**config.mk**
```make
export PLATFORM = asap7
export DESIGN_NAME = uart_receiver_flat
export DESIGN_NICKNAME = d
export VERILOG_FILES = /design/src/rtl/uart_receiver_if.sv /design/src/rtl/uart_receiver.sv /design/src/flat_wrapper.sv
export SDC_FILE = /design/constraint.sdc
export NUM_CORES = 1
export LEC_CHECK = 0
export BUFFER_PORTS_ARGS = -buffer_cell BUFx4_ASAP7_75t_R
export CAP_MARGIN = 40
export CORE_AREA = 3 3 12 12.2
export CORNER = WC
export CTS_BUF_LIST = BUFx4_ASAP7_75t_R
export CTS_CLUSTER_SIZE = 14
export DETAILED_ROUTE_END_ITERATION = 12
export DIE_AREA = 0 0 15 15.2
export PLACE_DENSITY_LB_ADDON = 0.1
export SYNTH_ARGS = -nofsm -noshare
export SYNTH_HDL_FRONTEND = slang
export SYNTH_SLANG_ARGS = --single-unit
```
**constraint.sdc**
```tcl
# times in ps, capacitances in fF
create_clock -name clk -period 540 [get_ports clk]
set_clock_uncertainty 5 [all_clocks]
set_input_delay 27 -clock clk [delete_from_list [all_inputs] [get_ports clk]]
set_output_delay 27 -clock clk [all_outputs]
set_load 1 [all_outputs]
```
**src/rtl/uart_receiver_if.sv**
```systemverilog
// uart_receiver_if
// Groups the serial input line and the received-byte outputs of the UART
// receiver into one bundle.
//   i_rx             serial line into the receiver; idles high
//   o_data[0:7]      last good byte; index 0 holds the first data bit on the wire
//   o_valid          one-cycle pulse; o_data changes in the same cycle
//   o_framing_error  one-cycle pulse; the stop bit was sampled low
//   o_busy           high while a frame is being received
// The receiver uses the master modport because it produces the byte stream.
// The consumer, which also drives the line, uses the slave modport.
interface uart_receiver_if;
   logic       i_rx;
   logic [0:7] o_data;
   logic       o_valid;
   logic       o_framing_error;
   logic       o_busy;

   modport master (
      input  i_rx,
      output o_data,
      output o_valid,
      output o_framing_error,
      output o_busy
   );

   modport slave (
      output i_rx,
      input  o_data,
      input  o_valid,
      input  o_framing_error,
      input  o_busy
   );
endinterface

```
**src/rtl/uart_receiver.sv**
```systemverilog
// uart_receiver
// Recovers 8N1 frames (one start bit, 8 data bits, one stop bit) from an
// asynchronous serial line. A good byte is presented with a one-cycle valid
// pulse. A frame whose stop bit is low produces a one-cycle framing-error
// pulse instead.
// Parameters:
//   CYCLES_PER_SAMPLE  clock cycles per bit (legal range 4..65535)
// Ports:
//   clk      system clock
//   r_reset  synchronous, active-high reset
//   rx_if    uart_receiver_if.master (i_rx, o_data, o_valid,
//            o_framing_error, o_busy)
module uart_receiver #(
   parameter int unsigned CYCLES_PER_SAMPLE = 10416
) (
   input logic             clk,
   input logic             r_reset,
   uart_receiver_if.master rx_if
);

   localparam int unsigned HALF_SAMPLE = CYCLES_PER_SAMPLE >> 1;
   localparam logic [15:0] HALF_LAST   = 16'(HALF_SAMPLE - 1);
   localparam logic [15:0] BIT_LAST    = 16'(CYCLES_PER_SAMPLE - 1);

   typedef enum logic [1:0] {
      IDLE,
      START,
      DATA,
      STOP
   } state_t;

   state_t      state;
   logic        rx_s1;
   logic        rx_s2;
   logic        rx_prev;
   logic [15:0] count;
   logic [3:0]  bit_idx;
   logic [0:7]  shift_reg;

   // The synchronizer and rx_prev advance every cycle, whatever the state.
   // A start edge that arrives right after the stop-bit sample is therefore
   // still seen from IDLE.
   //
   // Start is detected only on a falling edge. A line held low after a
   // frame (a break) cannot restart the receiver until it goes high again.
   //
   // START waits half a bit period so that every later sample falls near
   // the middle of its bit. A high line at that point is treated as a
   // glitch and dropped silently.
   //
   // o_busy is registered alongside each state change, so it already
   // shows the state being entered.
   always_ff @(posedge clk) begin
      if (r_reset) begin
         state                 <= IDLE;
         rx_s1                 <= 1'b1;
         rx_s2                 <= 1'b1;
         rx_prev               <= 1'b1;
         count                 <= '0;
         bit_idx               <= '0;
         shift_reg             <= '0;
         rx_if.o_data          <= '0;
         rx_if.o_valid         <= 1'b0;
         rx_if.o_framing_error <= 1'b0;
         rx_if.o_busy          <= 1'b0;
      end else begin
         rx_s1                 <= rx_if.i_rx;
         rx_s2                 <= rx_s1;
         rx_prev               <= rx_s2;
         rx_if.o_valid         <= 1'b0;
         rx_if.o_framing_error <= 1'b0;

         case (state)
            IDLE: begin
               count <= '0;
               if (rx_prev && !rx_s2) begin
                  state        <= START;
                  rx_if.o_busy <= 1'b1;
               end
            end

            START: begin
               if (count == HALF_LAST) begin
                  count   <= '0;
                  bit_idx <= '0;
                  if (!rx_s2) begin
                     state <= DATA;
                  end else begin
                     state        <= IDLE;
                     rx_if.o_busy <= 1'b0;
                  end
               end else begin
                  count <= count + 16'd1;
               end
            end

            DATA: begin
               if (count == BIT_LAST) begin
                  shift_reg[bit_idx[2:0]] <= rx_s2;
                  bit_idx                 <= bit_idx + 4'd1;
                  count                   <= '0;
                  if (bit_idx == 4'd7) begin
                     state <= STOP;
                  end
               end else begin
                  count <= count + 16'd1;
               end
            end

            STOP: begin
               if (count == BIT_LAST) begin
                  if (rx_s2) begin
                     rx_if.o_data  <= shift_reg;
                     rx_if.o_valid <= 1'b1;
                  end else begin
                     rx_if.o_framing_error <= 1'b1;
                  end
                  state        <= IDLE;
                  rx_if.o_busy <= 1'b0;
                  count        <= '0;
               end else begin
                  count <= count + 16'd1;
               end
            end

            default: begin
               state        <= IDLE;
               rx_if.o_busy <= 1'b0;
               count        <= '0;
            end
         endcase
      end
   end

endmodule

```
**src/flat_wrapper.sv**
```systemverilog
// flat-port wrapper written by rule: the top's interface ports become plain ports
module uart_receiver_flat 
#(
   parameter int unsigned CYCLES_PER_SAMPLE = 10416
)
  (clk, r_reset, rx_if_i_rx, rx_if_o_data, rx_if_o_valid, rx_if_o_framing_error, rx_if_o_busy);
  uart_receiver_if rx_if_i ();
  input logic clk;
  input logic r_reset;
  input wire logic [$bits(rx_if_i.i_rx)-1:0] rx_if_i_rx;
  output wire logic [$bits(rx_if_i.o_data)-1:0] rx_if_o_data;
  output wire logic [$bits(rx_if_i.o_valid)-1:0] rx_if_o_valid;
  output wire logic [$bits(rx_if_i.o_framing_error)-1:0] rx_if_o_framing_error;
  output wire logic [$bits(rx_if_i.o_busy)-1:0] rx_if_o_busy;
  assign rx_if_i.i_rx = rx_if_i_rx;
  assign rx_if_o_data = rx_if_i.o_data;
  assign rx_if_o_valid = rx_if_i.o_valid;
  assign rx_if_o_framing_error = rx_if_i.o_framing_error;
  assign rx_if_o_busy = rx_if_i.o_busy;
  uart_receiver #(.CYCLES_PER_SAMPLE(CYCLES_PER_SAMPLE)) u_core (.clk(clk), .r_reset(r_reset), .rx_if(rx_if_i));
endmodule
```
==> results.sh, run 1 <==
export IMPL_synth_area_top_cells="DFFHQNx1 41%, NAND2x1 6.4%, AND3x1 5.9%"
export IMPL_cts_root_buf="BUFx4"
export IMPL_largest_register_ffs=16
export IMPL_path_max_fanout=6
export IMPL_period_share=0.912
export IMPL_clkSlewWorstSetupHoldPaths_ps=39
export IMPL_grt_setup_unrepaired="no"
export IMPL_area_growth_pct=9.42
export IMPL_drc=0
export IMPL_cts_tree="done"
export IMPL_critical_path_top_delay_family="simple AND/OR/NAND/NOR gates"
export IMPL_htreeDepth=2
export IMPL_yosysWarnings=1
export IMPL_layout_nets=250
export IMPL_vias_per_cell=5.97
export IMPL_drive_gt1_frac=0.335
export IMPL_die_height_um=15.2
export IMPL_power_density_nw_per_um2=4090
export IMPL_wirelength_um=489
export IMPL_ant_nets=0
export IMPL_post_dp_hpwl_um=370
export IMPL_synth_area_um2=31.3
export IMPL_gp_congestion=0.512
export IMPL_cp_num_buf_inv=0
export IMPL_num_antenna_cells=0
export IMPL_clock_sinks=44
export IMPL_syn_avg_cell_area_um2=0.131
export IMPL_drt_m2_wl_um=216
export IMPL_clockBufferDepth=2
export IMPL_hold_class="in -> reg"
export IMPL_cap_viol_max_count=0
export IMPL_wl_per_cell_um=1.56
export IMPL_finish_utilization=0.428
export IMPL_p_total_uw=140
export IMPL_cp_arrival_ps=551
export IMPL_io_buffers=13
export IMPL_slowest_stage="OR5x2"
export IMPL_report_final_slew_viol_count=0
export IMPL_fin_crit_ps=493
export IMPL_wl_m3_um=240
export IMPL_syn_inst=239
export IMPL_crit_type="reg -> reg"
export IMPL_ys_types=33
export IMPL_ir_drop_mv=1.01
export IMPL_syn_nets=242
export IMPL_drt_pass1_iterations=2
export IMPL_floorplan_rows=33
export IMPL_wl_m4_um=18
export IMPL_startpoint_type="flop"
export IMPL_vias=1876
export IMPL_hold_violations=0
export IMPL_yosysTopAreaCellShare=0.410
export IMPL_slew_headroom=0.458
export IMPL_grt_max_degree=18
export IMPL_io_pins=14
export IMPL_insertion_delay_ps=83
export IMPL_status="completed"
export IMPL_fmax_mhz=2030
export IMPL_first_global_vias=1839
export IMPL_ys_seq_elements=44
export IMPL_finalSetupTns_ps=0
export IMPL_yosysSeqAreaShare=0.410
export IMPL_p_leak_uw=0.441
export IMPL_path_cells="OR5x2 > OR4x2 > OR5x1 > XOR2x2 > AND2x4"
export IMPL_fill_cells=408
export IMPL_fp_dieW_um=15
export IMPL_topRoutingLayerUsed="M5"
export IMPL_drt_iter0_drc=56
export IMPL_finalSetupViolCount=0
export IMPL_core_area_um2=79.9
export IMPL_die_area_um2=228
export IMPL_postCtsSetupBuffers=0
export IMPL_start_util=0.391
export IMPL_critPathCaptureType="flop"
export IMPL_cts_buffers=5
export IMPL_worstPathRequired_ps=598
export IMPL_track_usage=0.0272
export IMPL_cpPeakStageDelay_ps=106
export IMPL_yosys_area_top_type="DFFHQNx1"
export IMPL_grt_overflow_total=0
export IMPL_grt_pass1_wl_um=827
export IMPL_tightest_slew_ps=173
kinds of logic after synthesis:
kind of cell | count (synthesis) | share of synthesized area
compound gates | 32 | 0.133
xor+xnor | 6 | 0.0308
buf+inv | 47 | 0.0886
flops | 44 | 0.410
simple gates | 110 | 0.337
per-stage QoR:
stage	setup WS [ps]	area (µm²)	cells	hold WS [ps]
detailed placement	51.7	33.4	305	64.2
global route	38.0	34.2	314	2.26
CTS	47.9	34.2	314	2.80
global placement	56.3	33.4	305	65.4
floorplan	60.3	31.3	239	38.4
finish	47.3	34.2	314	3.78
worst reg2reg max path: cells and delay by family (launching register included):
kind | cells | stage delay, ps
xor gates and xnor gates | 1 | 57
DFF | 1 | 106
and+or+nand+nor | 4 | 306
layer usage:
layer  up-vias  GRT usage
M4          13    0.00971
M3          45     0.0546
M7           -          0
M5           0    0.00806
M1         823          -
M6           0          0
M2         995     0.0589
worst paths after layout:
path / startpoint / slack (ps) / endpoint / cells after the start
worst max-delay path: u_core.count[5] / 47 / u_core.count[15] / 5
worst min-delay path: r_reset / 4 / u_core.rx_s1 / 2
worst max register to register: u_core.count[5] / 47 / u_core.count[15] / 5
worst min register to register: u_core.rx_s1 / 64 / u_core.rx_s2 / 1
where the power goes:
group          total (µW)  internal [µW]  switching (µW)
Sequential           81.2           78.6            2.45
Combinational        18.5           8.07            10.1
Clock                40.3           14.9            25.4
Total                 140            102            37.9
layout by cell type (no fill, tap or decap):
master / netlist / layout
OA31x2: 1 / 1
NOR2x1: 8 / 8
AND4x2: 1 / 1
AO33x2: 1 / 1
OAI21x1: 3 / 3
AO21x1: 4 / 4
AND3x1: 21 / 21
INVx2: 0 / 1
OR4x2: 2 / 2
OR2x4: 1 / 1
NOR3x1: 2 / 2
OR5x2: 1 / 1
XNOR2x2: 2 / 2
OA21x2: 2 / 2
BUFx4: 0 / 18
INVx3: 0 / 1
INVx4: 0 / 1
BUFx2: 16 / 7
OR5x1: 1 / 1
OR2x2: 13 / 13
OAI22x1: 1 / 1
AOI211x1: 7 / 7
OA211x2: 11 / 11
XOR2x2: 4 / 4
INVx1: 28 / 28
AND2x4: 1 / 1
AO32x1: 1 / 1
AND5x2: 1 / 1
OR3x1: 6 / 6
AOI21x1: 1 / 1
AND2x2: 14 / 14
DFFHQNx1: 44 / 44
AND5x1: 7 / 7
NAND2x1: 23 / 23
AND4x1: 8 / 8
synth_stat cells, drive strengths merged:
cell,n
BUF,19
NOR3,2
OA211,11
XNOR2,2
XOR2,4
OA21,2
OAI21,3
DFFHQN,44
AND3,21
NAND2,23
OAI22,1
OR5,2
OR2,14
OA31,1
INV,28
AO33,1
OR4,2
AND4,9
OR3,6
AO32,1
AND5,8
NOR2,8
AOI211,7
AOI21,1
AND2,15
AO21,4
area by class of cell:
class | instances | area [µm²] | area share
Clock inverter | 3 | 0.219 | 0.00639
Multi-Input combinational cell | 148 | 15.7 | 0.458
Tap cell | 66 | 1.92 | 0.0563
Timing Repair Buffer | 20 | 1.84 | 0.0537
Sequential cell | 44 | 12.8 | 0.375
Clock buffer | 5 | 0.510 | 0.0149
Inverter | 28 | 1.22 | 0.0358
what timing repair did:
action	CTS	global route
hold endpoints to repair	1	0
gates resized for setup	0	0
hold buffers	1	0
Power figures use the tool's default switching activity.
==> run 2, diff against run 1 <==
--- a/config.mk
+++ b/config.mk
@@ -7,12 +7,13 @@
 export LEC_CHECK = 0
 export BUFFER_PORTS_ARGS = -buffer_cell BUFx4_ASAP7_75t_R
 export CAP_MARGIN = 40
-export CORE_AREA = 3 3 12 12.2
+export CORE_AREA = 3 3 9.8 15
 export CORNER = WC
 export CTS_BUF_LIST = BUFx4_ASAP7_75t_R
 export CTS_CLUSTER_SIZE = 14
 export DETAILED_ROUTE_END_ITERATION = 12
-export DIE_AREA = 0 0 15 15.2
+export DIE_AREA = 0 0 12.8 18
+export HOLD_SLACK_MARGIN = 5.0
 export PLACE_DENSITY_LB_ADDON = 0.1
 export SYNTH_ARGS = -nofsm -noshare
 export SYNTH_HDL_FRONTEND = slang
==> results.sh, run 2 (same netlist as run 1, synthesis figures left out) <==
export IMPL_final_common_cell="DFFHQNx1"
export IMPL_grt_pass1_wl_um=850
export IMPL_ant_nets=0
export IMPL_num_antenna_cells=0
export IMPL_gp_congestion=0.499
export IMPL_drt_pass1_iterations=3
export IMPL_r2r_end="u_core.count[15]"
export IMPL_drive_gt1_frac=0.335
export IMPL_core_area_um2=78.4
export IMPL_min_to="u_core.shift_reg[3]"
export IMPL_die_height_um=18
export IMPL_vias=1911
export IMPL_vias_per_cell=5.72
export IMPL_hold_violations=0
export IMPL_finalSetupViolCount=0
export IMPL_cts_tree="done"
export IMPL_grt_setup_unrepaired="no"
export IMPL_rrSetupSlack_ps=54
export IMPL_p_total_uw=138
export IMPL_cts_buffers=5
export IMPL_whs_path_depth=3
export IMPL_cp_arrival_ps=544
export IMPL_start_util=0.399
export IMPL_postCtsSetupBuffers=0
export IMPL_track_usage=0.0282
export IMPL_p_leak_uw=0.440
export IMPL_clkSlewWorstSetupHoldPaths_ps=39
export IMPL_layout_nets=250
export IMPL_fin_ws_ps=53.6
export IMPL_startpoint_type="flop"
export IMPL_path_max_fanout=6
export IMPL_design_area_um2=34.7
export IMPL_multiInputGateArea_um2=15.7
export IMPL_fmax_mhz=2060
export IMPL_postCtsHoldBufs=2
export IMPL_cts_resized=0
export IMPL_drt_iter0_drc=18
export IMPL_cap_viol_max_count=0
export IMPL_fin_crit_ps=486
export IMPL_slew_headroom=0.445
export IMPL_io_buffers=13
export IMPL_hold_path_startpoint="r_reset"
export IMPL_period_share=0.901
export IMPL_cts_root_buf="BUFx4"
export IMPL_final_seq_area_um2=12.8
export IMPL_dp_slack_ps=56.7
export IMPL_io_pins=14
export IMPL_ir_drop_mv=1.08
export IMPL_swShare=0.267
export IMPL_wirelength_um=524
export IMPL_wl_per_cell_um=1.57
export IMPL_final_cell_mix="44 x DFFHQNx1, 28 x INVx1, 23 x NAND2x1"
export IMPL_power_density_nw_per_um2=3980
export IMPL_report_final_slew_viol_count=0
export IMPL_seq_power_share=0.593
export IMPL_drc=0
export IMPL_status="completed"
export IMPL_p_sw_uw=36.9
export IMPL_largest_register_ffs=16
export IMPL_insertion_delay_ps=83
export IMPL_htreeDepth=2
export IMPL_clockBufferDepth=2
export IMPL_fill_cells=412
export IMPL_finalSetupTns_ps=0
export IMPL_area_growth_pct=11.1
export IMPL_worstPathRequired_ps=598
export IMPL_first_global_vias=1817
export IMPL_floorplan_rows=43
export IMPL_grt_max_degree=18
export IMPL_tightest_slew_ps=178
export IMPL_fp_dieW_um=12.8
export IMPL_crit_type="reg -> reg"
export IMPL_hold_class="in -> reg"
export IMPL_combPwrFrac=0.127
export IMPL_clock_sinks=44
export IMPL_post_dp_hpwl_um=409
export IMPL_grt_overflow_total=0
export IMPL_place_area_um2=33.9
export IMPL_r2r_start="u_core.count[3]"
export IMPL_reg2reg_depth=5
export IMPL_critPathCaptureType="flop"
export IMPL_die_area_um2=230
export IMPL_clkPwrFrac=0.279
export IMPL_p_int_uw=101
==> run 2: cell count changes in the layout (fill, tap and decap cells not counted) <==
| cell | change |
|---|---|
| INVx3 | -1 |
| INVx4 | -1 |
| INVx2 | +2 |
==> run 2: power by group through the flow <==
stage / clock (µW) / sequential, µW / combinational, µW
after floorplan: 0 / 83.4 / 17.1
after global placement: 0 / 85.2 / 17.6
after detailed placement: 0 / 85.2 / 17.5
after CTS: 39.6 / 82.0 / 17.8
after global routing: 41.8 / 82.2 / 18.6
final: 38.6 / 82.0 / 17.6
==> run 2: final cells by class <==
type | count | area share
clock inverters | 3 | 0.00504
well taps | 86 | 0.0722
inverters | 28 | 0.0352
flip-flops and latches | 44 | 0.369
clock buffers | 5 | 0.0147
multi-input cells | 148 | 0.451
repair buffers | 20 | 0.0529
==> run 2: layer usage <==
layer / up-vias / wire [µm] / track usage
M1: 823 / - / -
M4: 17 / 17 / 0.00826
M3: 33 / 294 / 0.0664
M2: 1038 / 195 / 0.0491
M5: 0 / 17 / 0.0111
M6: 0 / 0 / 0
M7: - / 0 / 0
==> run 2: how the worst max path moves through the flow <==
stage / end / start / cells past startpoint
after floorplan: u_core.count[15] / u_core.count[0] / 5
after global placement: u_core.count[15] / u_core.count[3] / 5
after detailed placement: u_core.count[15] / u_core.count[3] / 5
after CTS: u_core.count[15] / u_core.count[3] / 5
after global routing: u_core.count[15] / u_core.count[3] / 5
final: u_core.count[15] / u_core.count[3] / 5
==> run 2: metrics by stage <==
stage	instances	hold WS (ps)	utilization
2_1_floorplan	239	38.4	-
3_3_place_gp	324	64.0	0.433
3_5_place_dp	324	63.7	0.433
4_1_cts	334	15.1	0.443
5_1_grt	334	11.9	0.443
6_report	334	15.6	0.443
==> run 2: critical path, cell delays in order (launching register included) <==
cell and delay (ps):
DFFHQNx1 100, OR5x2 105, OR4x2 89, OR5x1 86, XOR2x2 57, AND2x4 26
